$ cat src/rtl/stream_mux_pkg.sv
// rtl/stream_mux_pkg.sv - shared types and helpers for the round-robin stream mux
package stream_mux_pkg;

    typedef enum logic {
        IDLE   = 1'b0,
        LOCKED = 1'b1
    } state_t;

    function automatic int sel_w(input int n);
        return ($clog2(n) > 1) ? $clog2(n) : 1;
    endfunction

endpackage

$ cat src/rtl/rr_arbiter.sv
// rtl/rr_arbiter.sv - combinational rotate-priority search starting just after ptr
module rr_arbiter #(
    parameter int N     = 4,
    parameter int SEL_W = 2
) (
    input  logic [N-1:0]     req,
    input  logic [SEL_W-1:0] ptr,
    output logic             gnt_valid,
    output logic [SEL_W-1:0] gnt_idx
);

    localparam int NP = 2 ** SEL_W;

    logic [NP-1:0] req_ext;

    // Walk from the farthest offset down so the nearest requester after ptr wins.
    always_comb begin
        req_ext        = '0;
        req_ext[N-1:0] = req;
        gnt_valid      = 1'b0;
        gnt_idx        = '0;
        for (int k = N; k >= 1; k--) begin
            if (req_ext[SEL_W'((int'(ptr) + k) % N)]) begin
                gnt_valid = 1'b1;
                gnt_idx   = SEL_W'((int'(ptr) + k) % N);
            end
        end
    end

endmodule

$ cat src/rtl/stream_mux_rr.sv
// rtl/stream_mux_rr.sv - N:1 packet stream mux, round-robin, registered output
// Optional STREAM_MUX_FORCE_SEL_EN adds force_en/force_sel to pin the IDLE grant.
module stream_mux_rr
    import stream_mux_pkg::*;
#(
    parameter int N_IN  = 4,
    parameter int WIDTH = 8,
    parameter int SEL_W = sel_w(N_IN)
) (
    input  logic                    clk,
    input  logic                    rst,
    input  logic [N_IN*WIDTH-1:0]   in_data,
    input  logic [N_IN-1:0]         in_valid,
    input  logic [N_IN-1:0]         in_last,
    output logic [N_IN-1:0]         in_ready,
    output logic [WIDTH-1:0]        out_data,
    output logic                    out_valid,
    output logic                    out_last,
    output logic [SEL_W-1:0]        out_sel,
`ifdef STREAM_MUX_FORCE_SEL_EN
    input  logic                    out_ready,
    input  logic                    force_en,
    input  logic [SEL_W-1:0]        force_sel
`else
    input  logic                    out_ready
`endif
);

    state_t             state_q, state_d;
    logic [SEL_W-1:0]   grant_q, grant_d;
    logic [SEL_W-1:0]   ptr_q, ptr_d;
    logic [WIDTH-1:0]   out_data_q, out_data_d;
    logic               out_valid_q, out_valid_d;
    logic               out_last_q, out_last_d;
    logic [SEL_W-1:0]   out_sel_q, out_sel_d;

    logic [N_IN-1:0]    arb_req;
    logic               keep_ptr;
    logic               arb_gnt_valid;
    logic [SEL_W-1:0]   arb_gnt_idx;

    logic [WIDTH-1:0]   sel_data;
    logic               sel_valid;
    logic               sel_last;
    logic               can_accept;
    logic               load;

    always_comb begin
        sel_data  = '0;
        sel_valid = 1'b0;
        sel_last  = 1'b0;
        for (int i = 0; i < N_IN; i++) begin
            if (grant_q == SEL_W'(i)) begin
                sel_data  = in_data[i*WIDTH +: WIDTH];
                sel_valid = in_valid[i];
                sel_last  = in_last[i];
            end
        end
    end

    // A forced choice leaves ptr alone so the round-robin order resumes untouched.
    always_comb begin
        arb_req  = in_valid;
        keep_ptr = 1'b0;
`ifdef STREAM_MUX_FORCE_SEL_EN
        if (force_en) begin
            keep_ptr = 1'b1;
            arb_req  = '0;
            for (int i = 0; i < N_IN; i++) begin
                if (force_sel == SEL_W'(i)) begin
                    arb_req[i] = in_valid[i];
                end
            end
        end
`endif
    end

    rr_arbiter #(
        .N     (N_IN),
        .SEL_W (SEL_W)
    ) u_arb (
        .req       (arb_req),
        .ptr       (ptr_q),
        .gnt_valid (arb_gnt_valid),
        .gnt_idx   (arb_gnt_idx)
    );

    assign can_accept = !out_valid_q || out_ready;
    assign load       = (state_q == LOCKED) && sel_valid && can_accept;

    always_comb begin
        in_ready = '0;
        if (state_q == LOCKED && can_accept) begin
            for (int i = 0; i < N_IN; i++) begin
                if (grant_q == SEL_W'(i)) begin
                    in_ready[i] = 1'b1;
                end
            end
        end
    end

    always_comb begin
        state_d = state_q;
        grant_d = grant_q;
        ptr_d   = ptr_q;
        case (state_q)
            IDLE: begin
                if (arb_gnt_valid) begin
                    grant_d = arb_gnt_idx;
                    state_d = LOCKED;
                    if (!keep_ptr) begin
                        ptr_d = arb_gnt_idx;
                    end
                end
            end
            LOCKED: begin
                if (load && sel_last) begin
                    state_d = IDLE;
                end
            end
            default: state_d = IDLE;
        endcase
    end

    always_comb begin
        out_data_d  = out_data_q;
        out_valid_d = out_valid_q;
        out_last_d  = out_last_q;
        out_sel_d   = out_sel_q;
        if (load) begin
            out_data_d  = sel_data;
            out_valid_d = 1'b1;
            out_last_d  = sel_last;
            out_sel_d   = grant_q;
        end else if (out_ready) begin
            out_valid_d = 1'b0;
        end
    end

    always_ff @(posedge clk) begin
        if (rst) begin
            state_q     <= IDLE;
            grant_q     <= '0;
            ptr_q       <= SEL_W'(N_IN - 1);
            out_data_q  <= '0;
            out_valid_q <= 1'b0;
            out_last_q  <= 1'b0;
            out_sel_q   <= '0;
        end else begin
            state_q     <= state_d;
            grant_q     <= grant_d;
            ptr_q       <= ptr_d;
            out_data_q  <= out_data_d;
            out_valid_q <= out_valid_d;
            out_last_q  <= out_last_d;
            out_sel_q   <= out_sel_d;
        end
    end

    assign out_data  = out_data_q;
    assign out_valid = out_valid_q;
    assign out_last  = out_last_q;
    assign out_sel   = out_sel_q;

endmodule

$ cat config.mk
export PLATFORM = asap7
export DESIGN_NAME = stream_mux_rr
export DESIGN_NICKNAME = d
export VERILOG_FILES = /design/src/rtl/stream_mux_pkg.sv /design/src/rtl/rr_arbiter.sv /design/src/rtl/stream_mux_rr.sv
export SDC_FILE = /design/constraint.sdc
export NUM_CORES = 1
export LEC_CHECK = 0
export ABC_CLOCK_PERIOD_IN_PS = 250
export BUFFER_PORTS_ARGS = -buffer_cell BUFx2_ASAP7_75t_R
export CAP_MARGIN = 20
export CORE_MARGIN = 1.2
export CORE_UTILIZATION = 45
export CORNER = TC
export DETAILED_ROUTE_END_ITERATION = 8
export PLACE_DENSITY_LB_ADDON = 0.08
export SETUP_SLACK_MARGIN = 2.0
export SLEW_MARGIN = 25
export SYNTH_ARGS = -nofsm -noshare
export SYNTH_HDL_FRONTEND = slang
export SYNTH_SLANG_ARGS = --single-unit
export TNS_END_PERCENT = 5
$ cat constraint.sdc
# times in ps, capacitances in fF
create_clock -name clk -period 250 [get_ports clk]
set_clock_uncertainty 5 [all_clocks]
set_input_delay 25 -clock clk [delete_from_list [all_inputs] [get_ports clk]]
set_output_delay 25 -clock clk [all_outputs]
set_load 2 [all_outputs]
$ cat asap7_excerpts/config.mk
# From asap7/config.mk (excerpt)
# A value set with ?= is a default, which the design's own settings replace.
export DONT_USE_CELLS          = *x1p*_ASAP7* *xp*_ASAP7*
export DONT_USE_CELLS          += SDF* ICG*
export IO_PLACER_H             ?= M4
export IO_PLACER_V             ?= M5
export PLACE_DENSITY ?= 0.60
export MIN_ROUTING_LAYER       ?= M2
export MIN_CLK_ROUTING_LAYER   ?= M4
export MAX_ROUTING_LAYER       ?= M7
$ cat asap7_excerpts/tech.lef
# From asap7/lef/asap7_tech_1x_201209.lef (excerpt)
LAYER M1
  TYPE ROUTING ;
  DIRECTION VERTICAL ;
  PITCH 0.036 ;
  WIDTH 0.018 ;
END M1
LAYER M2
  TYPE ROUTING ;
  DIRECTION HORIZONTAL ;
  WIDTH 0.018 ;
  PITCH 0.045 0.036 ;
END M2
LAYER M3
  TYPE ROUTING ;
  DIRECTION VERTICAL ;
  PITCH 0.036 ;
  WIDTH 0.018 ;
END M3
LAYER M4
  TYPE ROUTING ;
  DIRECTION HORIZONTAL ;
  PITCH 0.048 ;
  WIDTH 0.024 ;
END M4
LAYER M5
  TYPE ROUTING ;
  DIRECTION VERTICAL ;
  PITCH 0.048 ;
  WIDTH 0.024 ;
END M5
LAYER M6
  TYPE ROUTING ;
  DIRECTION HORIZONTAL ;
  PITCH 0.064 ;
  WIDTH 0.032 ;
END M6
LAYER M7
  TYPE ROUTING ;
  DIRECTION VERTICAL ;
  PITCH 0.064 ;
  WIDTH 0.032 ;
  TYPE ROUTING ;
  DIRECTION VERTICAL ;
END M7
# From asap7/lef/asap7sc7p5t_28_R_1x_220121a.lef (excerpt)
SITE asap7sc7p5t
  CLASS CORE ;
  SIZE 0.054 BY 0.270 ;
END asap7sc7p5t
$ cat asap7_excerpts/setRC.tcl
# From asap7/setRC.tcl (excerpt)
# kohm/um and fF/um, for estimates until the routed wires are extracted.
set_layer_rc -layer M2 -resistance 4.62311E-02 -capacitance 1.84542E-01
set_layer_rc -layer M3 -resistance 3.63251E-02 -capacitance 1.53955E-01
set_layer_rc -layer M4 -resistance 2.03083E-02 -capacitance 1.89434E-01
set_layer_rc -layer M5 -resistance 1.93005E-02 -capacitance 1.71593E-01
set_layer_rc -layer M6 -resistance 1.18619E-02 -capacitance 1.76146E-01
set_layer_rc -layer M7 -resistance 1.25311E-02 -capacitance 1.47030E-01
set_wire_rc -signal -resistance 3.23151E-02 -capacitance 1.73323E-01
set_wire_rc -clock -resistance 5.13971E-02 -capacitance 1.44549E-01
$ cat asap7_excerpts/cells.lib
/* An excerpt, not the whole library; the values are those that the flow read. Cells: for some kinds
   of gate, the type with the most total area after synthesis of run 1. It also covers part of the
   worst setup path after layout of run 1. Delay tables are given for some arcs of that path, cut to
   the rows and columns near its slews and loads. Of an arc's conditions, only those that set its
   delay on the path are kept. Further tables are examples, with their first few index points only.
   All files have the units and conditions of the first. Everything else is left out. */
/* asap7/lib/NLDM/asap7sc7p5t_INVBUF_RVT_TT_nldm_220122.lib.gz */
library (asap7sc7p5t_INVBUF_RVT_TT_nldm_211120) {
  delay_model : table_lookup;
  capacitive_load_unit (1,ff);
  leakage_power_unit : "1pW";
  time_unit : "1ps";
  voltage_unit : "1V";
  input_threshold_pct_fall : 50;
  input_threshold_pct_rise : 50;
  nom_temperature : 25;
  nom_voltage : 0.7;
  output_threshold_pct_fall : 50;
  output_threshold_pct_rise : 50;
  slew_lower_threshold_pct_fall : 10;
  slew_lower_threshold_pct_rise : 10;
  slew_upper_threshold_pct_fall : 90;
  slew_upper_threshold_pct_rise : 90;
  operating_conditions (PVT_0P7V_25C) {
    process : 1;
    temperature : 25;
    voltage : 0.7;
  }
  lu_table_template (delay_template_7x7_x1) {
    variable_1 : input_net_transition;
    variable_2 : total_output_net_capacitance;
  }
  cell (BUFx6f_ASAP7_75t_R) {
    area : 0.1458;
    pin (Y) {
      direction : output;
      function : "A";
      timing () {
        related_pin : "A";
        timing_sense : positive_unate;
        timing_type : combinational;
        cell_fall (delay_template_7x7_x1) {
          index_1 ("10, 20");
          index_2 ("5.76, 11.52");
          values ( \
            "19.9362, 23.7036", \
            "23.4789, 27.2467" \
          );
        }
      }
    }
    pin (A) {
      direction : input;
      capacitance : 1.20287;
      rise_capacitance : 1.20169;
      fall_capacitance : 1.20287;
    }
  }
  cell (INVx1_ASAP7_75t_R) {
    area : 0.04374;
    leakage_power () {
      value : 51.1588;
    }
    pin (Y) {
      direction : output;
      function : "!A";
    }
    pin (A) {
      direction : input;
      capacitance : 0.619928;
      rise_capacitance : 0.619928;
      fall_capacitance : 0.619647;
    }
  }
}
/* asap7/lib/NLDM/asap7sc7p5t_OA_RVT_TT_nldm_211120.lib.gz */
library (asap7sc7p5t_OA_RVT_TT_nldm_211120) {
  lu_table_template (delay_template_7x7_x1) {
    variable_1 : input_net_transition;
    variable_2 : total_output_net_capacitance;
  }
  cell (OA211x2_ASAP7_75t_R) {
    area : 0.11664;
    leakage_power () {
      value : 158.446;
    }
    pin (Y) {
      direction : output;
      function : "(A1 * B * C) + (A2 * B * C)";
      timing () {
        related_pin : "B";
        timing_sense : positive_unate;
        timing_type : combinational;
        when : "(A1 * A2 * C)";
        cell_fall (delay_template_7x7_x1) {
          index_1 ("10, 20");
          index_2 ("1.44, 2.88, 5.76");
          values ( \
            "36.8354, 40.8781, 47.2683", \
            "40.1358, 44.159, 50.5925" \
          );
        }
      }
    }
    pin (A1) {
      direction : input;
      capacitance : 0.488092;
      rise_capacitance : 0.483123;
      fall_capacitance : 0.488092;
    }
    pin (A2) {
      direction : input;
      capacitance : 0.516908;
      rise_capacitance : 0.516651;
      fall_capacitance : 0.516908;
    }
    pin (B) {
      direction : input;
      capacitance : 0.393812;
      rise_capacitance : 0.393812;
      fall_capacitance : 0.387549;
    }
    pin (C) {
      direction : input;
      capacitance : 0.404454;
      rise_capacitance : 0.404454;
      fall_capacitance : 0.395856;
    }
  }
}
/* asap7/lib/NLDM/asap7sc7p5t_SEQ_RVT_TT_nldm_220123.lib */
library (asap7sc7p5t_SEQ_RVT_TT_nldm_220123) {
  lu_table_template (delay_template_7x7) {
    variable_1 : input_net_transition;
    variable_2 : total_output_net_capacitance;
  }
  power_lut_template (passive_power_template_7x1) {
    variable_1 : input_transition_time;
  }
  cell (DFFHQNx1_ASAP7_75t_R) {
    area : 0.2916;
    leakage_power () {
      value : 229.737;
    }
    pin (QN) {
      direction : output;
      function : "IQN";
      timing () {
        related_pin : "CLK";
        timing_sense : non_unate;
        timing_type : rising_edge;
        cell_rise (delay_template_7x7) {
          index_1 ("20, 40");
          index_2 ("2.88, 5.76, 11.52");
          values ( \
            "64.6866, 77.9935, 101.628", \
            "70.0953, 83.3979, 107.046" \
          );
        }
      }
    }
    pin (CLK) {
      direction : input;
      capacitance : 0.474736;
      rise_capacitance : 0.474467;
      fall_capacitance : 0.474736;
      internal_power () {
        when : "(!D * !QN)";
        fall_power (passive_power_template_7x1) {
          index_1 ("5, 10, 20");
          values ( \
            "0.573837, 0.570405, 0.564506" \
          );
        }
      }
    }
    pin (D) {
      direction : input;
      capacitance : 0.558822;
      rise_capacitance : 0.558822;
      fall_capacitance : 0.555706;
    }
    ff (IQN,IQNN) {
      clocked_on : "CLK";
      next_state : "!D";
    }
  }
}
/* asap7/lib/NLDM/asap7sc7p5t_SIMPLE_RVT_TT_nldm_211120.lib.gz */
library (asap7sc7p5t_SIMPLE_RVT_TT_nldm_211120) {
  lu_table_template (delay_template_7x7_x1) {
    variable_1 : input_net_transition;
    variable_2 : total_output_net_capacitance;
  }
  cell (NAND2x1_ASAP7_75t_R) {
    area : 0.08748;
    leakage_power () {
      value : 91.2355;
    }
    pin (Y) {
      direction : output;
      function : "(!A) + (!B)";
      timing () {
        related_pin : "A";
        timing_sense : negative_unate;
        timing_type : combinational;
        cell_fall (delay_template_7x7_x1) {
          index_1 ("40, 80");
          index_2 ("0.72, 1.44, 2.88");
          values ( \
            "13.2224, 16.3091, 21.5071", \
            "16.2852, 20.5129, 27.1652" \
          );
        }
      }
    }
    pin (A) {
      direction : input;
      capacitance : 0.990183;
      rise_capacitance : 0.990183;
      fall_capacitance : 0.953971;
    }
    pin (B) {
      direction : input;
      capacitance : 0.990331;
      rise_capacitance : 0.988843;
      fall_capacitance : 0.990331;
    }
  }
  cell (OR4x1_ASAP7_75t_R) {
    area : 0.10206;
    leakage_power () {
      value : 88.8269;
    }
    pin (Y) {
      direction : output;
      function : "(A) + (B) + (C) + (D)";
      timing () {
        related_pin : "B";
        timing_sense : positive_unate;
        timing_type : combinational;
        cell_fall (delay_template_7x7_x1) {
          index_1 ("10, 20");
          index_2 ("0.72, 1.44");
          values ( \
            "35.3552, 39.434", \
            "37.5363, 41.6042" \
          );
        }
      }
    }
    pin (A) {
      direction : input;
      capacitance : 0.596175;
      rise_capacitance : 0.596175;
      fall_capacitance : 0.592498;
    }
    pin (B) {
      direction : input;
      capacitance : 0.551855;
      rise_capacitance : 0.541074;
      fall_capacitance : 0.551855;
    }
    pin (C) {
      direction : input;
      capacitance : 0.547777;
      rise_capacitance : 0.537029;
      fall_capacitance : 0.547777;
    }
    pin (D) {
      direction : input;
      capacitance : 0.567232;
      rise_capacitance : 0.554792;
      fall_capacitance : 0.567232;
    }
  }
}
* After elaboration in Yosys (flattened, before gate mapping)
Index checks and enable logic that the tools add are counted.
** Word-level totals
- Bits in registers :: 17
- Input bits :: 43
- Output and inout bits :: 16
- Logic and storage cells :: 70
** Cells by class
- Add/subtract/negate cells :: 4
- Magnitude comparators :: 4
- Equality and inequality tests :: 3
- Mux-type cells :: 42
- Bitwise logic cells :: 1
- Reduce and logical (&&, ||, !) cells :: 9
** Operators by type and width (count)
- 8-bit two-way mux :: 4
- 1-bit two-way mux :: 28
- 2-bit by 4-bit < comparator with 1-bit output (second input constant) :: 4
- 1-bit binary-select mux with 2-bit select :: 4
- 2-bit two-way mux :: 4
- 2-bit by 1-bit adder with 2-bit output (second input constant) :: 2
- 2-bit adder (second input constant) :: 2
- 2-bit equality test (second input constant) :: 2
- 1-bit logical AND :: 4
- 4-bit two-way mux :: 1
- 2-bit by 1-bit equality test with 1-bit output (second input constant) :: 1
- 2-bit logical NOT :: 1
- 1-bit one-hot mux with 2 select lines :: 1
- 2-bit AND reduction :: 1
- 2-bit nonzero test :: 1
- 1-bit logical NOT :: 1
- 1-bit logical OR :: 1
- 1-bit NOT :: 1

* Depth between registers and ports, before layout
Gate-level depths: netlist of run 1.
- Word-level depth :: 10
- Mapped depth :: 7

* Modules after synthesis
Synthesis of run 1 repeated with hierarchy kept, for this count alone.
** Unflattened totals
- Cells, all modules :: 168
- Area total of the unflattened synthesis :: 17.671 um^2
** By module, submodules not included
- stream_mux_rr :: times used 1, cells an instance 152, area an instance 16.373 um^2
- rr_arbiter :: times used 1, cells an instance 16, area an instance 1.298 um^2

* Worst setup path before layout of run 1
OpenSTA, ideal clock, no wires.
- Path kind :: flip-flop to flip-flop
- Start :: register grant_q[1]
- End :: register out_data_q[0], in the netlist out_data[0]
- Setup time :: 21.5 ps
- Arrival :: 235.0 ps
- Data required time :: 223.5 ps
- Setup slack :: -11.4 ps
- Stages on the path, launching flop included :: 8
- Clock period less this slack :: 261.4 ps
- Cells stage by stage :: DFFHQNx1 -> BUFx6f -> NAND2x1 -> OA211x2 -> OR4x1 -> BUFx6f -> OR4x1 -> OAI21x1
** On the way
- Word-level cells in the longest chain between the ends :: 7
- Elaborated cells on any way between the ends :: 14
- Classes of those cells :: eq/ne (3); mux (8); reduce/logical (3)
** RTL lines
- from (decl) :: line stream_mux_rr.sv:30 : logic [SEL_W-1:0] grant_q, grant_d;
- from (signal assigned) :: line stream_mux_rr.sv:151 : grant_q <= grant_d;
- 2-bit logical NOT :: line stream_mux_rr.sv:53 : if (grant_q == SEL_W'(i)) begin
- 1-bit two-way mux (4 in a row) :: line stream_mux_rr.sv:53
- 1-bit logical AND (2 in a row) :: line stream_mux_rr.sv:89 : assign load = (state_q == LOCKED) && sel_valid && can_accept;
- to (signal assigned) :: line stream_mux_rr.sv:153 : out_data_q <= out_data_d;
- to (decl) :: line stream_mux_rr.sv:32 : logic [WIDTH-1:0] out_data_q, out_data_d;
Several ways; a longest one is shown, not always the timed one.
A chain may end at the register's enable or synchronous reset.

* Worst setup path in the final report of run 1
- Start :: register grant_q[1]
- End :: register out_data_q[6], in the netlist out_data[6]
Same word-level chain as after synthesis.

* The excerpt's cells in the synthesized netlist of run 1
** Cells by type
- DFFHQNx1 :: count 17, total area 4.957 um^2
- OA211x2 :: count 20, total area 2.333 um^2
- NAND2x1 :: count 22, total area 1.925 um^2
- INVx1 :: count 38, total area 1.662 um^2
- OR4x1 :: count 12, total area 1.225 um^2
- BUFx6f :: count 2, total area 0.292 um^2
- other types (15) :: count 68, total area 6.707 um^2
- total :: count 179, total area 19.100 um^2

* Cell delays on the worst setup path of the routed design of run 1
Extracted parasitics: loads include the wires, and delays are computed at the effective capacitance, not at the whole load.
** Launch
- Path kind :: flip-flop to flip-flop
- Launch clock arrival :: 44.6 ps
** Arcs
- DFFHQNx1 :: arc CLK -> QN, edges rise -> rise, input wire delay 0.0 ps, input transition 30.8 ps, fanout 5, output load 3.67 fF, arc delay 71.2 ps
- NAND2x1 :: arc A -> Y, edges rise -> fall, input wire delay 0.3 ps, input transition 44.6 ps, fanout 1, output load 0.52 fF, arc delay 12.7 ps
- OA211x2 :: arc B -> Y, edges fall -> fall, input wire delay 0.0 ps, input transition 11.1 ps, fanout 2, output load 1.32 fF, arc delay 36.8 ps
- OR4x1 :: arc C -> Y, edges fall -> fall, input wire delay 0.1 ps, input transition 14.9 ps, fanout 1, output load 1.27 fF, arc delay 41.1 ps
- BUFx6f :: arc A -> Y, edges fall -> fall, input wire delay 0.1 ps, input transition 18.0 ps, fanout 11, output load 7.63 fF, arc delay 23.3 ps
- OR4x1 :: arc B -> Y, edges fall -> fall, input wire delay 1.9 ps, input transition 15.6 ps, fanout 1, output load 1.36 fF, arc delay 40.2 ps
- OAI21x1 :: arc B -> Y, edges fall -> rise, input wire delay 0.1 ps, input transition 19.6 ps, fanout 1, output load 0.71 fF, arc delay 9.9 ps
** End of the path
- Arrival :: 282.4 ps
- Data required time :: 278.7 ps
- Setup slack :: -3.6 ps

==> flow_results.org, run 1 <==
** Layout
- The finished layout holds 288 standard cells, fillers aside.
- Diode count :: 0
- Cells with a size suffix above 1 make up 48.8% of the layout.
- Relative to the synthesized area, the layout overhead comes to 33.7%.
- In the final design database the tool counted 286 nets.
- After routing the design area is 25.5 um2.

** Logic synthesis
- Fraction of synthesized cell area in xor and xnor cells :: 0%
- Post-synthesis share of cell area spent on full adders, half adders and majority gates :: 0%
- Synth Net Count :: 222
- After synthesis, the largest area contributor takes up 26.0% of total cell area.
- Top post-synthesis cells by area :: DFFHQNx1_ASAP7_75t_R (26%), OA211x2_ASAP7_75t_R (12%), NAND2x1_ASAP7_75t_R (10%)
- Ys Warns :: 1
- Share of the synthesized area in compound gates (AO/OA/AOI/OAI) :: 27.1%
- Synth Area per Inst :: 0.107 um2
- By area, the combinational part of the netlist is dominated by simple AND/OR/NAND/NOR gates.
- Cell type contributing the most total cell area after synthesis :: DFFHQNx1_ASAP7_75t_R
- Sequential share of the synthesized area :: 26.0%
- Post-synthesis instance area :: 19.1 um2
- After Yosys synthesis, and, or, nand and nor cells account for 32.5% of the synthesized area.
- Counting every instance in the synthesized netlist gives 179.
- Cell variety after synth :: 21
- After synthesis the netlist holds a flip-flop and latch count of 17.

** Flow run
- Across the run, the number of max-cap violations was 0.

** Place
- Placed wire-length estimate after detailed placement :: 374 um
- Routability-driven placement finished with a final weighted congestion of 0.506.
- Before CTS, the worst setup slack after placement is -2.41 ps.
- Placed Instance Area :: 25.0 um2
- Buffers placed on the I/O ports in this run total 58.
- Instance count after placement with tap cells included :: 284

** Power
- In this run the static leakage power is 22.9 nW.
- For this design the total switching power over the nets is 0.114 mW.
- In this run, the clock network consumes 17.2% of the power.
- Design internal power :: 0.215 mW
- Combinational cells account for 48.4% of the total power.
- Total power per unit cell area :: 12,800 nW/um2
- Switching Fraction :: 34.6%
- Across the VDD grid, the largest voltage drop is 4.98 mV.
- Register share of total power :: 34.4%

** Timing
- In this run the tightest slew margin relative to its limit is 74.3%.
- On the final layout, the worst hold slack is 12.6 ps.
- Derived from the worst setup path, the maximum achievable clock frequency is 3.94 GHz.
- Slew at the pin with the worst max-slew slack :: 82.3 ps
- Clock period minus final worst setup slack :: 254 ps
- Setup violations remaining at the end of the flow were counted as 8.
- Hold violation count in the final report :: 0
- After layout, the worst setup slack is -3.61 ps.
- Slew Viols, Final :: 0
- Total negative setup slack :: -25.5 ps
- Unrepaired setup endpoints after global routing :: true
- After layout, the worst path uses 101% of the clock period.

** Worst hold path
- Type of the worst min-delay path :: in -> reg

** Drt
- Count of nets left with antenna violations after detail routing :: 0
- For this run, design rule violations remaining after detail routing come to 0.
- In this run, the number of DRC markers left after iteration 0 of detailed routing was 77.
- Post-Route WL :: 438 um
- Mean routed wirelength per cell :: 1.52 um
- Routed vias :: 1,710
- Detailed-router iteration count before antenna repair :: 2
- In the routed layout, each cell is associated on average with a via count of 5.94.

** CTS
- The number of clock buffers added by TritonCTS is 3.
- TritonCTS built the clock tree.
- In this run the number of H-tree levels came out at 1.
- Worst-skew pair later-pin latency :: 45 ps
- Maximum clock insertion buffer count :: 2
- After clock tree synthesis, the flow added hold-fix buffers numbering 0.
- In this run the post-CTS setup repair buffer count came out at 0.
- The tree is rooted in a BUFx2_ASAP7_75t_R.
- Clock-pin slew was measured on the worst setup and hold paths at 34 ps.
- Counting every sink on the clock net gives 17.

** Setup path
- Together, buffers and inverters on the worst path number 1.
- Critical path launch point type :: flip-flop
- Maximum fanout encountered on the critical timing path :: 11
- Type of element capturing the critical path :: flip-flop
- Worst EP arrival :: 282 ps
- CP top delay family :: simple AND/OR/NAND/NOR gates
- In this design, the stage delay of the slowest critical-path cell is 71 ps.
- Most frequent cell on the critical path :: OR4x1_ASAP7_75t_R
- By startpoint and endpoint, the worst setup path is classified as reg -> reg.
- Data required, critical path :: 279 ps
- Worst-path cell chain :: NAND2x1, OA211x2, OR4x1, BUFx6f, OR4x1, OAI21x1
- Slowest stage cell on the critical path :: DFFHQNx1_ASAP7_75t_R

** GRT
- Entering global routing, the biggest net connects 33 pins.
- M2 is the most crowded layer.
- M4 capacity usage during global routing :: 3.55%
- Global routing usage on M2 :: 14.5%
- Global routing used 14.1% of the available M3 tracks.
- Congestion Overflow GR :: 0
- Global-route wire length before repair :: 739 um
- The via count of the first global-routing pass came to 1,704.
- Across every metal layer, demand over resource in global routing totals 7.23%.

** Floorplan
- The die is 8.91 um tall.
- The initial utilization of the core area, before any placement, comes to 47.9%.
- Site Rows :: 23
- Placeable core area :: 39.9 um2
- The die covers 79.5 um2.
- The die is 8.91 um wide.
- Io pins :: 59

** Status
- Status :: complete, but fails checks
- Violated checks :: negative setup slack
-- routing by layer --
layer	part of all wire (%)	wire length [um]
M2	37	160
M3	47	205
M4	11	47
M7	0	0
M6	0	0
M5	5.5	24
-- power by group through the flow --
stage	registers (mW)	clock network [mW]	logic [mW]
2_1_floorplan	0.113	0	0.117
3_3_place_gp	0.116	0	0.156
3_5_place_dp	0.116	0	0.158
4_1_cts	0.113	0.0565	0.158
5_1_grt	0.114	0.0596	0.168
6_report	0.113	0.0565	0.159
-- cell families after synthesis --
group / Yosys count
and+or+nand+nor: 68
buffers and inverters: 51
AOI/OAI and AO/OA: 43
DFF: 17
-- worst paths after layout --
kind,from,to,slack [ps],cells after the start
max,grant_q[1],out_data[6],-4,6
min,rst,out_sel[0],13,2
min reg2reg,out_sel[1],out_sel[1],52,1
max reg2reg,grant_q[1],out_data[6],-4,6
-- Yosys cell counts --
cell / instances
AO221x1_ASAP7_75t_R: 1
OA21x2_ASAP7_75t_R: 4
OR3x1_ASAP7_75t_R: 6
AOI221x1_ASAP7_75t_R: 2
OR2x2_ASAP7_75t_R: 12
NOR2x1_ASAP7_75t_R: 3
AND4x1_ASAP7_75t_R: 1
OA211x2_ASAP7_75t_R: 20
OAI21x1_ASAP7_75t_R: 11
INVx1_ASAP7_75t_R: 38
BUFx6f_ASAP7_75t_R: 2
DFFHQNx1_ASAP7_75t_R: 17
AOI21x1_ASAP7_75t_R: 1
AND2x2_ASAP7_75t_R: 3
AO21x1_ASAP7_75t_R: 3
BUFx2_ASAP7_75t_R: 11
NOR3x1_ASAP7_75t_R: 1
OA31x2_ASAP7_75t_R: 1
OR4x1_ASAP7_75t_R: 12
AND3x1_ASAP7_75t_R: 8
NAND2x1_ASAP7_75t_R: 22
-- stage by stage --
stage,total power [mW],util [%]
2_1_floorplan,0.230,-
3_3_place_gp,0.272,62.6
3_5_place_dp,0.274,62.6
4_1_cts,0.327,63.7
5_1_grt,0.341,64.0
6_report,0.328,64.0
-- cells in the final DEF, fill, tap and decap left out --
cell and instances:
AND2x4_ASAP7_75t_R 1, BUFx10_ASAP7_75t_R 2, OAI21x1_ASAP7_75t_R 11, OA211x2_ASAP7_75t_R 20, OA31x2_ASAP7_75t_R 1, INVx1_ASAP7_75t_R 36
NOR2x1_ASAP7_75t_R 3, AOI21x1_ASAP7_75t_R 1, AND3x1_ASAP7_75t_R 8, BUFx6f_ASAP7_75t_R 2, OR4x1_ASAP7_75t_R 12, AO221x1_ASAP7_75t_R 1
AOI221x1_ASAP7_75t_R 2, DFFHQNx1_ASAP7_75t_R 17, OR2x2_ASAP7_75t_R 12, INVx2_ASAP7_75t_R 2, NOR3x1_ASAP7_75t_R 1, AND2x2_ASAP7_75t_R 2
AO21x1_ASAP7_75t_R 3, BUFx3_ASAP7_75t_R 11, BUFx2_ASAP7_75t_R 61, NAND2x1_ASAP7_75t_R 22, OR3x1_ASAP7_75t_R 6, OA21x2_ASAP7_75t_R 4
AND4x1_ASAP7_75t_R 1
-- flip-flops by register name (all words and copies together), names as in the netlist --
| name | cells |
|---|---|
| out_data | 8 |
| ptr_q | 2 |
| state_q | 1 |
| out_sel | 2 |
| grant_q | 2 |
| out_last | 1 |
| out_valid | 1 |
-- area by class of cell --
cell class,instances,area (um2)
tap,46,1.34
sequential,17,4.96
timing repair buffer,72,5.69
fill,236,14.4
inverter,38,1.69
multi-input combinational,111,11.4
clock buffer,4,0.423
-- repair_timing --
item,4_1_cts,5_1_grt
endpoints found under the setup margin,9,15
pin swaps,0,1
gates resized for setup,1,3
Note: power is estimated with default switching activity, not from simulation.
==> run 2: changes to the inputs <==
- ABC_AREA: unset -> 1
==> flow_results.org, run 2 <==
** Setup path
- The critical path in this run is classified as reg -> reg.
- Maximum fanout encountered on the critical timing path :: 4
- On the critical path, the stage with the largest delay is an instance of DFFHQNx2_ASAP7_75t_R.
- Buffering stage count on the worst path with inverters included :: 3
- For this run, the slowest stage of the critical path takes 71 ps.
- STA classifies the critical path startpoint as a flip-flop.
- Reg-to-reg critical path startpoint :: grant_q[0]
- Type of element capturing the critical path :: flip-flop
- The most critical setup path has its startpoint at grant_q[0].
- Data required, critical path :: 279 ps
- Among cell families on the critical path, the largest total delay comes from flip-flops.
- Worst EP arrival :: 289 ps
- Walking the worst path, the cells encountered are BUFx6f, INVx3, OR3x1, AOI22x1, NOR2x2, BUFx6f, NOR2x1, OA21x2.
- Counting stages on the worst path, the most repeated cell is BUFx6f_ASAP7_75t_R.

** CTS
- Maximum clock insertion buffer count :: 2
- In this run, CTS created clock tree buffers numbering 3.
- TritonCTS built the clock tree.
- Worst-skew pair later-pin latency :: 44 ps
- TritonCTS sink count :: 17
- Clock-pin slew was measured on the worst setup and hold paths at 30 ps.
- In this run the number of H-tree levels came out at 1.
- The tree is rooted in a BUFx2_ASAP7_75t_R.

** Logic synthesis
- Synth Net Count :: 223
- Synthesis produced 180 cells.
- Of the total synthesized cell area, the portion taken by XOR and XNOR cells is 1.57%.
- Summing the areas of all fa, ha and maj instances in the mapped netlist gives 0% of the synthesized area.
- Synth Flop Type :: DFFHQNx1_ASAP7_75t_R
- Counting flops with an async set or reset pin after synthesis yields a share of 0%.
- Combinational family with the most area after synthesis :: compound AO/OA/AOI/OAI gates
- After synthesis the cells add up to 20.4 um2.
- Post-synth top cells :: INVx1_ASAP7_75t_R (28), NAND2x1_ASAP7_75t_R (19), DFFHQNx1_ASAP7_75t_R (17)
- Of the post-synthesis cell area, the dominant cell type holds 24.3%.
- Yosys attributes the largest share of cell area to DFFHQNx1_ASAP7_75t_R (24%), NAND2x1_ASAP7_75t_R (8.2%), OAI21x1_ASAP7_75t_R (8.0%).
- Synth Area per Inst :: 0.113 um2
- Summed over all instances, the cell type with the most area after synthesis is DFFHQNx1_ASAP7_75t_R.
- Most numerous cell in the Yosys netlist :: INVx1_ASAP7_75t_R
- For this run, the number of Yosys warnings is 1.
- In this run, synthesis produced a sequential element count of 17.
- The synthesized netlist devotes 28.9% of its cell area to simple gates.
- Summing the areas of all compound-gate instances in the mapped netlist gives 33.4% of the synthesized area.
- Sequential share of the synthesized area :: 24.3%
- After synthesis, the netlist uses 27 different library cells.

** Status
- The run finished, with violations left.
- The final reports fail on negative setup slack.

** GRT
- Global-route wire length before repair :: 714 um
- Via count of the first global-routing pass :: 1,611
- Global routing used 6.37% of the available tracks.
- Maximum number of pins on one net before global-route repair :: 19
- Congestion Overflow GR :: 0

** Power
- For this design the ratio of total power to cell area is 20,000 nW/um2.
- The analysis attributes to cell leakage a power of 25.7 nW.
- Maximum ir drop on the vdd rail :: 3.22 mV

** Layout
- Commonest non-fill, non-tap cell in the layout :: BUFx2_ASAP7_75t_R
- Area growth from synthesis to layout :: 39.5%
- 0 antenna diodes ended up in the layout.
- The library cells used most frequently in the layout, excluding fill and tap cells, are BUFx2_ASAP7_75t_R (65), INVx1_ASAP7_75t_R (27), NAND2x1_ASAP7_75t_R (19).
- Summing all flip-flop and latch instances after layout gives 4.97 um2.
- Combined area of the multi-input logic cells :: 13.1 um2
- Fill cells in the final layout number 261.
- Final std cell area, no fill :: 28.4 um2
- Proportion of layout cells with a drive suffix above 1 :: 46.6%
- The final layout contains 308 nets.
- Number of flip-flops under the largest register name :: 8

** Place
- Worst slack at placement :: 3.99 ps
- Placed wire-length estimate after detailed placement :: 375 um
- Routability-driven placement finished with a final weighted congestion of 0.522.
- Once placement finished, the instance area stood at 26.5 um2.
- Port buffering added 58 buffers.

** Drt
- Count of nets left with antenna violations after detail routing :: 0
- Number of design rule violations left after detail routing :: 0
- The first routing iteration left 17 violations.
- Post-Route WL :: 456 um
- Mean routed wirelength per cell :: 1.46 um
- For this run, the detailed router's first-pass iteration total came to 2.
- DR vias/cell :: 5.62
- The routed layout has 1,754 vias.

** Worst hold path
- Origin of the worst min-delay path :: out_ready
- In this run the worst hold path is classified as in -> reg.

** Timing
- Clock period minus final worst setup slack :: 260 ps
- Maximum clock rate :: 3.84 GHz
- Hold violation count in the final report :: 0
- After layout, the worst setup slack is -10.1 ps.
- Setup violations remaining at the end of the flow were counted as 12.
- Setup repair after global routing could not meet its margin everywhere.
- Period utilization :: 104%
- The number of pins exceeding their max-slew limit in the final report came to 0.
- After routing, the total negative slack on setup checks comes to -77.9 ps.
- For the pin with the worst max-slew slack, the measured transition is 56.5 ps.
- Headroom to the max-slew limit came out at 82.3%.

** Floorplan
- Io pins :: 59
- Die W :: 9.13 um
- Placeable core area :: 43.0 um2
- For this configuration, the core starts out at a cell density of 47.3%.
- Die Y :: 9.13 um
- After floorplanning, the core was divided into 24 placement rows.
- Die Footprint :: 83.3 um2

** Flow run
- Number of maximum-capacitance constraint violations :: 0
[run 2: routing by layer]
| layer | GRT usage, % | vias to the layer above | routed length [um] |
|---|---|---|---|
| M1 | - | 756 | - |
| M2 | 15.2 | 855 | 198 |
| M3 | 10.0 | 103 | 176 |
| M4 | 2.76 | 34 | 51 |
| M5 | 3.51 | 4 | 30 |
| M6 | 0 | 2 | 0 |
| M7 | 0 | - | 0 |
[run 2: path summary, 6_finish.rpt]
check / endpoint / slack (ps) / depth (start not counted)
max: out_last / -10 / 8
min: out_valid / 4 / 3
min reg2reg: out_data[6] / 48 / 1
max reg2reg: out_last / -10 / 8
[run 2: metrics by stage]
step                util [%]  power [mW]  hold WS (ps)  std cells
floorplan                  -       0.439          36.5        180
global route            66.0       0.595          3.53        312
CTS                     63.0       0.556         0.128        299
detailed placement      61.7       0.514          49.3        294
global placement        61.7       0.512          48.5        294
finish                  66.0       0.569          4.26        312
[run 2: cell type report]
| class | instances | share of cell area [%] |
|---|---|---|
| inverter | 33 | 5.90 |
| clock buffer | 4 | 1.03 |
| tap | 48 | 4.93 |
| sequential | 17 | 17.5 |
| multi-input combinational | 124 | 46.0 |
| timing repair buffer | 85 | 24.4 |
| timing repair inverter | 1 | 0.308 |
[run 2: worst min-delay path: stages]
cell and delay (ps):
BUFx2_ASAP7_75t_R 16, NOR2x1_ASAP7_75t_R 8, OA21x2_ASAP7_75t_R 22
[run 2: logic make-up (layout without fill, tap and decap cells)]
kind of cell,Yosys count,after routing
and+or+nand+nor,64,64
xor gates and xnor gates,2,2
DFF,17,17
AOI/OAI and AO/OA,58,58
buffers and inverters,39,123
[run 2: power by group]
group	internal [mW]	total (mW)	switching (mW)
sequential	0.128	0.148	0.0196
combinational	0.176	0.380	0.205
clock	0.0163	0.0414	0.0251
[run 2: repair_timing]
item / CTS / global route
cloned: 0 / 1
hold buffers: 0 / 4
pin swaps: 0 / 10
resized for setup: 8 / 4
endpoints found under the setup margin: 4 / 19
hold endpoints to repair: 0 / 1
setup buffers: 1 / 8
==> run 3: changes to the inputs <==
- SYNTH_HIERARCHICAL: unset -> 1
- SYNTH_MINIMUM_KEEP_SIZE: unset -> 0
==> flow_results.org, run 3 <==
** Timing
- Clock period minus final worst setup slack :: 281 ps
- The number of pins exceeding their max-slew limit in the final report is 0.
- Period utilization :: 113%
- Based on the critical path, the design can be clocked at up to 3.56 GHz.
- Worst slew margin relative to its limit :: 77.3%
- At the pin with the least slew margin, the transition time is 72.6 ps.
- Once routing completed, OpenROAD measured the worst setup slack at -31.3 ps.
- Setup repair after global routing could not meet its margin everywhere.
- The total count of hold-check failures in the final report came to 0.
- Final setup viols :: 5
- Total negative setup slack :: -135 ps

** Layout
- After the last flow step, the layout net total stands at 310.
- From synthesis to final layout, the design area changed by 35.1%.
- Proportion of layout cells with a drive suffix above 1 :: 44.7%
- Number of flip-flops under the largest register name :: 8
- The repair_antennas step left the layout with diodes totalling 0.
- Cells fill 63.3% of the core in the end.
- Most frequent cells in the layout :: BUFx2_ASAP7_75t_R (60), AOI21x1_ASAP7_75t_R (35), NAND2x1_ASAP7_75t_R (29)
- Leaving out fill and tap cells, the most frequent cell in the layout is BUFx2_ASAP7_75t_R.
- Filler-free cell count of the finished design :: 316

** Drt
- Count of nets left with antenna violations after detail routing :: 0
- DR vias/cell :: 5.73
- The final route contains 1,811 vias.
- Summed over all layers, the routed wires come to 457 um.
- Before antenna repair, the detailed router went through 2 iterations.
- Number of design rule violations left after detail routing :: 0
- Dividing the detail-routed wire length by the instance count gives 1.45 um.
- The first routing iteration left 16 violations.

** Floorplan
- 59 I/O pins were placed.
- Die W :: 9.37 um
- The die covers 87.8 um2.
- Placeable core area :: 46.7 um2
- Die Y :: 9.37 um
- For this configuration, the core starts out at a cell density of 46.8%.
- Site Rows :: 25

** CTS
- Clock-pin slew was measured on the worst setup and hold paths at 29 ps.
- Maximum level of the CTS H-tree :: 1
- TritonCTS built the clock tree.
- The tree built by TritonCTS fans out to 17 sinks.
- For the worst-skew pair, the clock arrives at the later sink with an insertion delay of 44 ps.
- The number of clock buffers added by TritonCTS is 3.
- The clock passes through at most 2 buffers.
- Clock Root Buffer :: BUFx2_ASAP7_75t_R

** Logic synthesis
- Synth Net Count :: 236
- The biggest area contributor in the post-synthesis netlist is DFFHQNx1_ASAP7_75t_R.
- For this run, the leading register cell type out of synthesis is DFFHQNx1_ASAP7_75t_R.
- Most numerous cell in the Yosys netlist :: AOI21x1_ASAP7_75t_R
- Synthesis handed over a netlist of 193 instances.
- Top post-synthesis cells by area :: DFFHQNx1_ASAP7_75t_R (23%), AOI21x1_ASAP7_75t_R (19%), NAND2x1_ASAP7_75t_R (12%)
- Number of storage elements in the synthesis netlist :: 17
- In the synthesized netlist the async set-or-reset flop fraction comes to 0%.
- Cell variety after synth :: 28
- Ys Warns :: 33
- Synth Area per Inst :: 0.113 um2
- In the synthesized netlist, the cells that appear most often are AOI21x1_ASAP7_75t_R (35), NAND2x1_ASAP7_75t_R (30), AND2x2_ASAP7_75t_R (24).
- Post-synthesis instance area :: 21.9 um2
- Summing the sequential cell areas from Yosys gives 22.7% of the chip area.
- Share of Yosys cell area claimed by the top area cell type :: 22.7%

** Power
- Maximum ir drop on the vdd rail :: 4.52 mV
- Power comes to 0.694 mW.
- The analysis attributes to cell leakage a power of 26.4 nW.
- Switching power :: 0.317 mW
- The share of total power dissipated in the clock network is 5.8%.
- In this run switching power makes up 45.6% of total power.
- Proportion of power drawn by combinational gates :: 74.7%
- The internal portion of the total power is 0.377 mW.
- Power spread over the standard cell area amounts to 23,500 nW/um2.
- Register share of total power :: 19.5%

** GRT
- Total track usage :: 6.61%
- Entering global routing, the biggest net connects 16 pins.
- Global-route wire length before repair :: 756 um
- Via count of the first global-routing pass :: 1,738
- For this run the aggregate overflow at the end of global routing stands at 0.

** Setup path
- Of all nets on the critical path, the largest fanout is 8.
- Data on the critical path is required at its endpoint by 281 ps.
- Start-to-end type of the worst setup path :: reg -> reg
- The worst setup path is captured at a flip-flop.
- Critical path launch point type :: flip-flop
- Worst EP arrival :: 312 ps

** Worst hold path
- The tightest min-delay check is of the in -> reg type.

** Status
- Status :: complete, but fails checks
- Violated checks :: negative setup slack

** Place
- Instance count after placement with tap cells included :: 310
- The count of buffers added on input and output ports is 58.
- Placed wire-length estimate after detailed placement :: 397 um
- Final estimated routing congestion in global placement :: 0.502

** Flow run
- Number of maximum-capacitance constraint violations :: 0
run 3: cell types whose count changed after synthesis, moves of 6 or more:
| cell | delta |
|---|---|
| AND2x2_ASAP7_75t_R | +15 |
| AND3x1_ASAP7_75t_R | -8 |
| INVx1_ASAP7_75t_R | -7 |
| OA21x2_ASAP7_75t_R | -6 |
| NAND2x1_ASAP7_75t_R | +11 |
| AOI21x1_ASAP7_75t_R | +28 |
| AO21x1_ASAP7_75t_R | -11 |
run 3: power by group through the flow:
stage / logic (mW) / clock network (mW) / registers (mW)
after floorplan: 0.395 / 0 / 0.140
after global placement: 0.494 / 0 / 0.139
after detailed placement: 0.494 / 0 / 0.140
after CTS: 0.515 / 0.0409 / 0.136
after global routing: 0.546 / 0.0433 / 0.137
final: 0.518 / 0.0403 / 0.136
run 3: cell type report:
cell class	instances	area [um2]
clock buffer	4	0.292
fill	296	17.1
inverter	26	1.40
multi-input combinational	144	15.3
sequential	17	4.96
tap	50	1.46
timing repair buffer	75	6.15
run 3: metrics by stage:
| step | instance area, um2 | worst slack (ps) | hold slack, ps |
|---|---|---|---|
| floorplan | 22.0 | -27.4 | 34.5 |
| global placement | 28.5 | -30.3 | 57.8 |
| detailed placement | 28.5 | -33.4 | 58.8 |
| CTS | 29.2 | -30.1 | 6.12 |
| global route | 29.5 | -41.1 | 5.62 |
| finish | 29.5 | -31.3 | 6.55 |
run 3: layer usage:
metal	track usage (%)	part of all wire (%)	wire, um	up-vias
M3	10.1	39	179	110
M2	15.6	41	187	911
M4	3.40	13	58	28
M5	3.74	6.8	31	0
M1	-	-	-	762
M6	0	0	0	0
M7	0	0	0	-
run 3: final timing paths:
check	from	end	slack, ps	cells after the start
setup / recovery	ptr_q[0]	grant_q[0]	-31	10
hold / removal	out_ready	out_valid	7	3
setup reg to reg	ptr_q[0]	grant_q[0]	-31	10
hold reg to reg	out_sel[0]	out_sel[0]	63	2
run 3: kinds of logic after synthesis:
group           count (synthesis)  synth area share [%]
compound gates                 55                  29.4
simple gates                   87                  37.1
xor+xnor                        2                  1.47
flops                          17                  22.7
buf+inv                        32                  9.34
run 3: repair_timing:
| item | in CTS | in global routing |
|---|---|---|
| endpoints found under the hold margin | 0 | 0 |
| setup buffers | 1 | 1 |
| setup endpoints to repair | 8 | 9 |
| pin swaps | 6 | 7 |
| hold buffers | 0 | 0 |
| resized for setup | 9 | 4 |
run 3: critical path, stage by stage (launching register included):
cell and delay [ps]:
DFFHQNx1_ASAP7_75t_R 55, INVx1_ASAP7_75t_R 12, BUFx6f_ASAP7_75t_R 23, XOR2x2_ASAP7_75t_R 43, OAI21x1_ASAP7_75t_R 20, NAND2x2_ASAP7_75t_R 16, AOI211x1_ASAP7_75t_R 20, NOR2x1_ASAP7_75t_R 14
AND3x1_ASAP7_75t_R 27, AO21x1_ASAP7_75t_R 17, AND2x2_ASAP7_75t_R 19
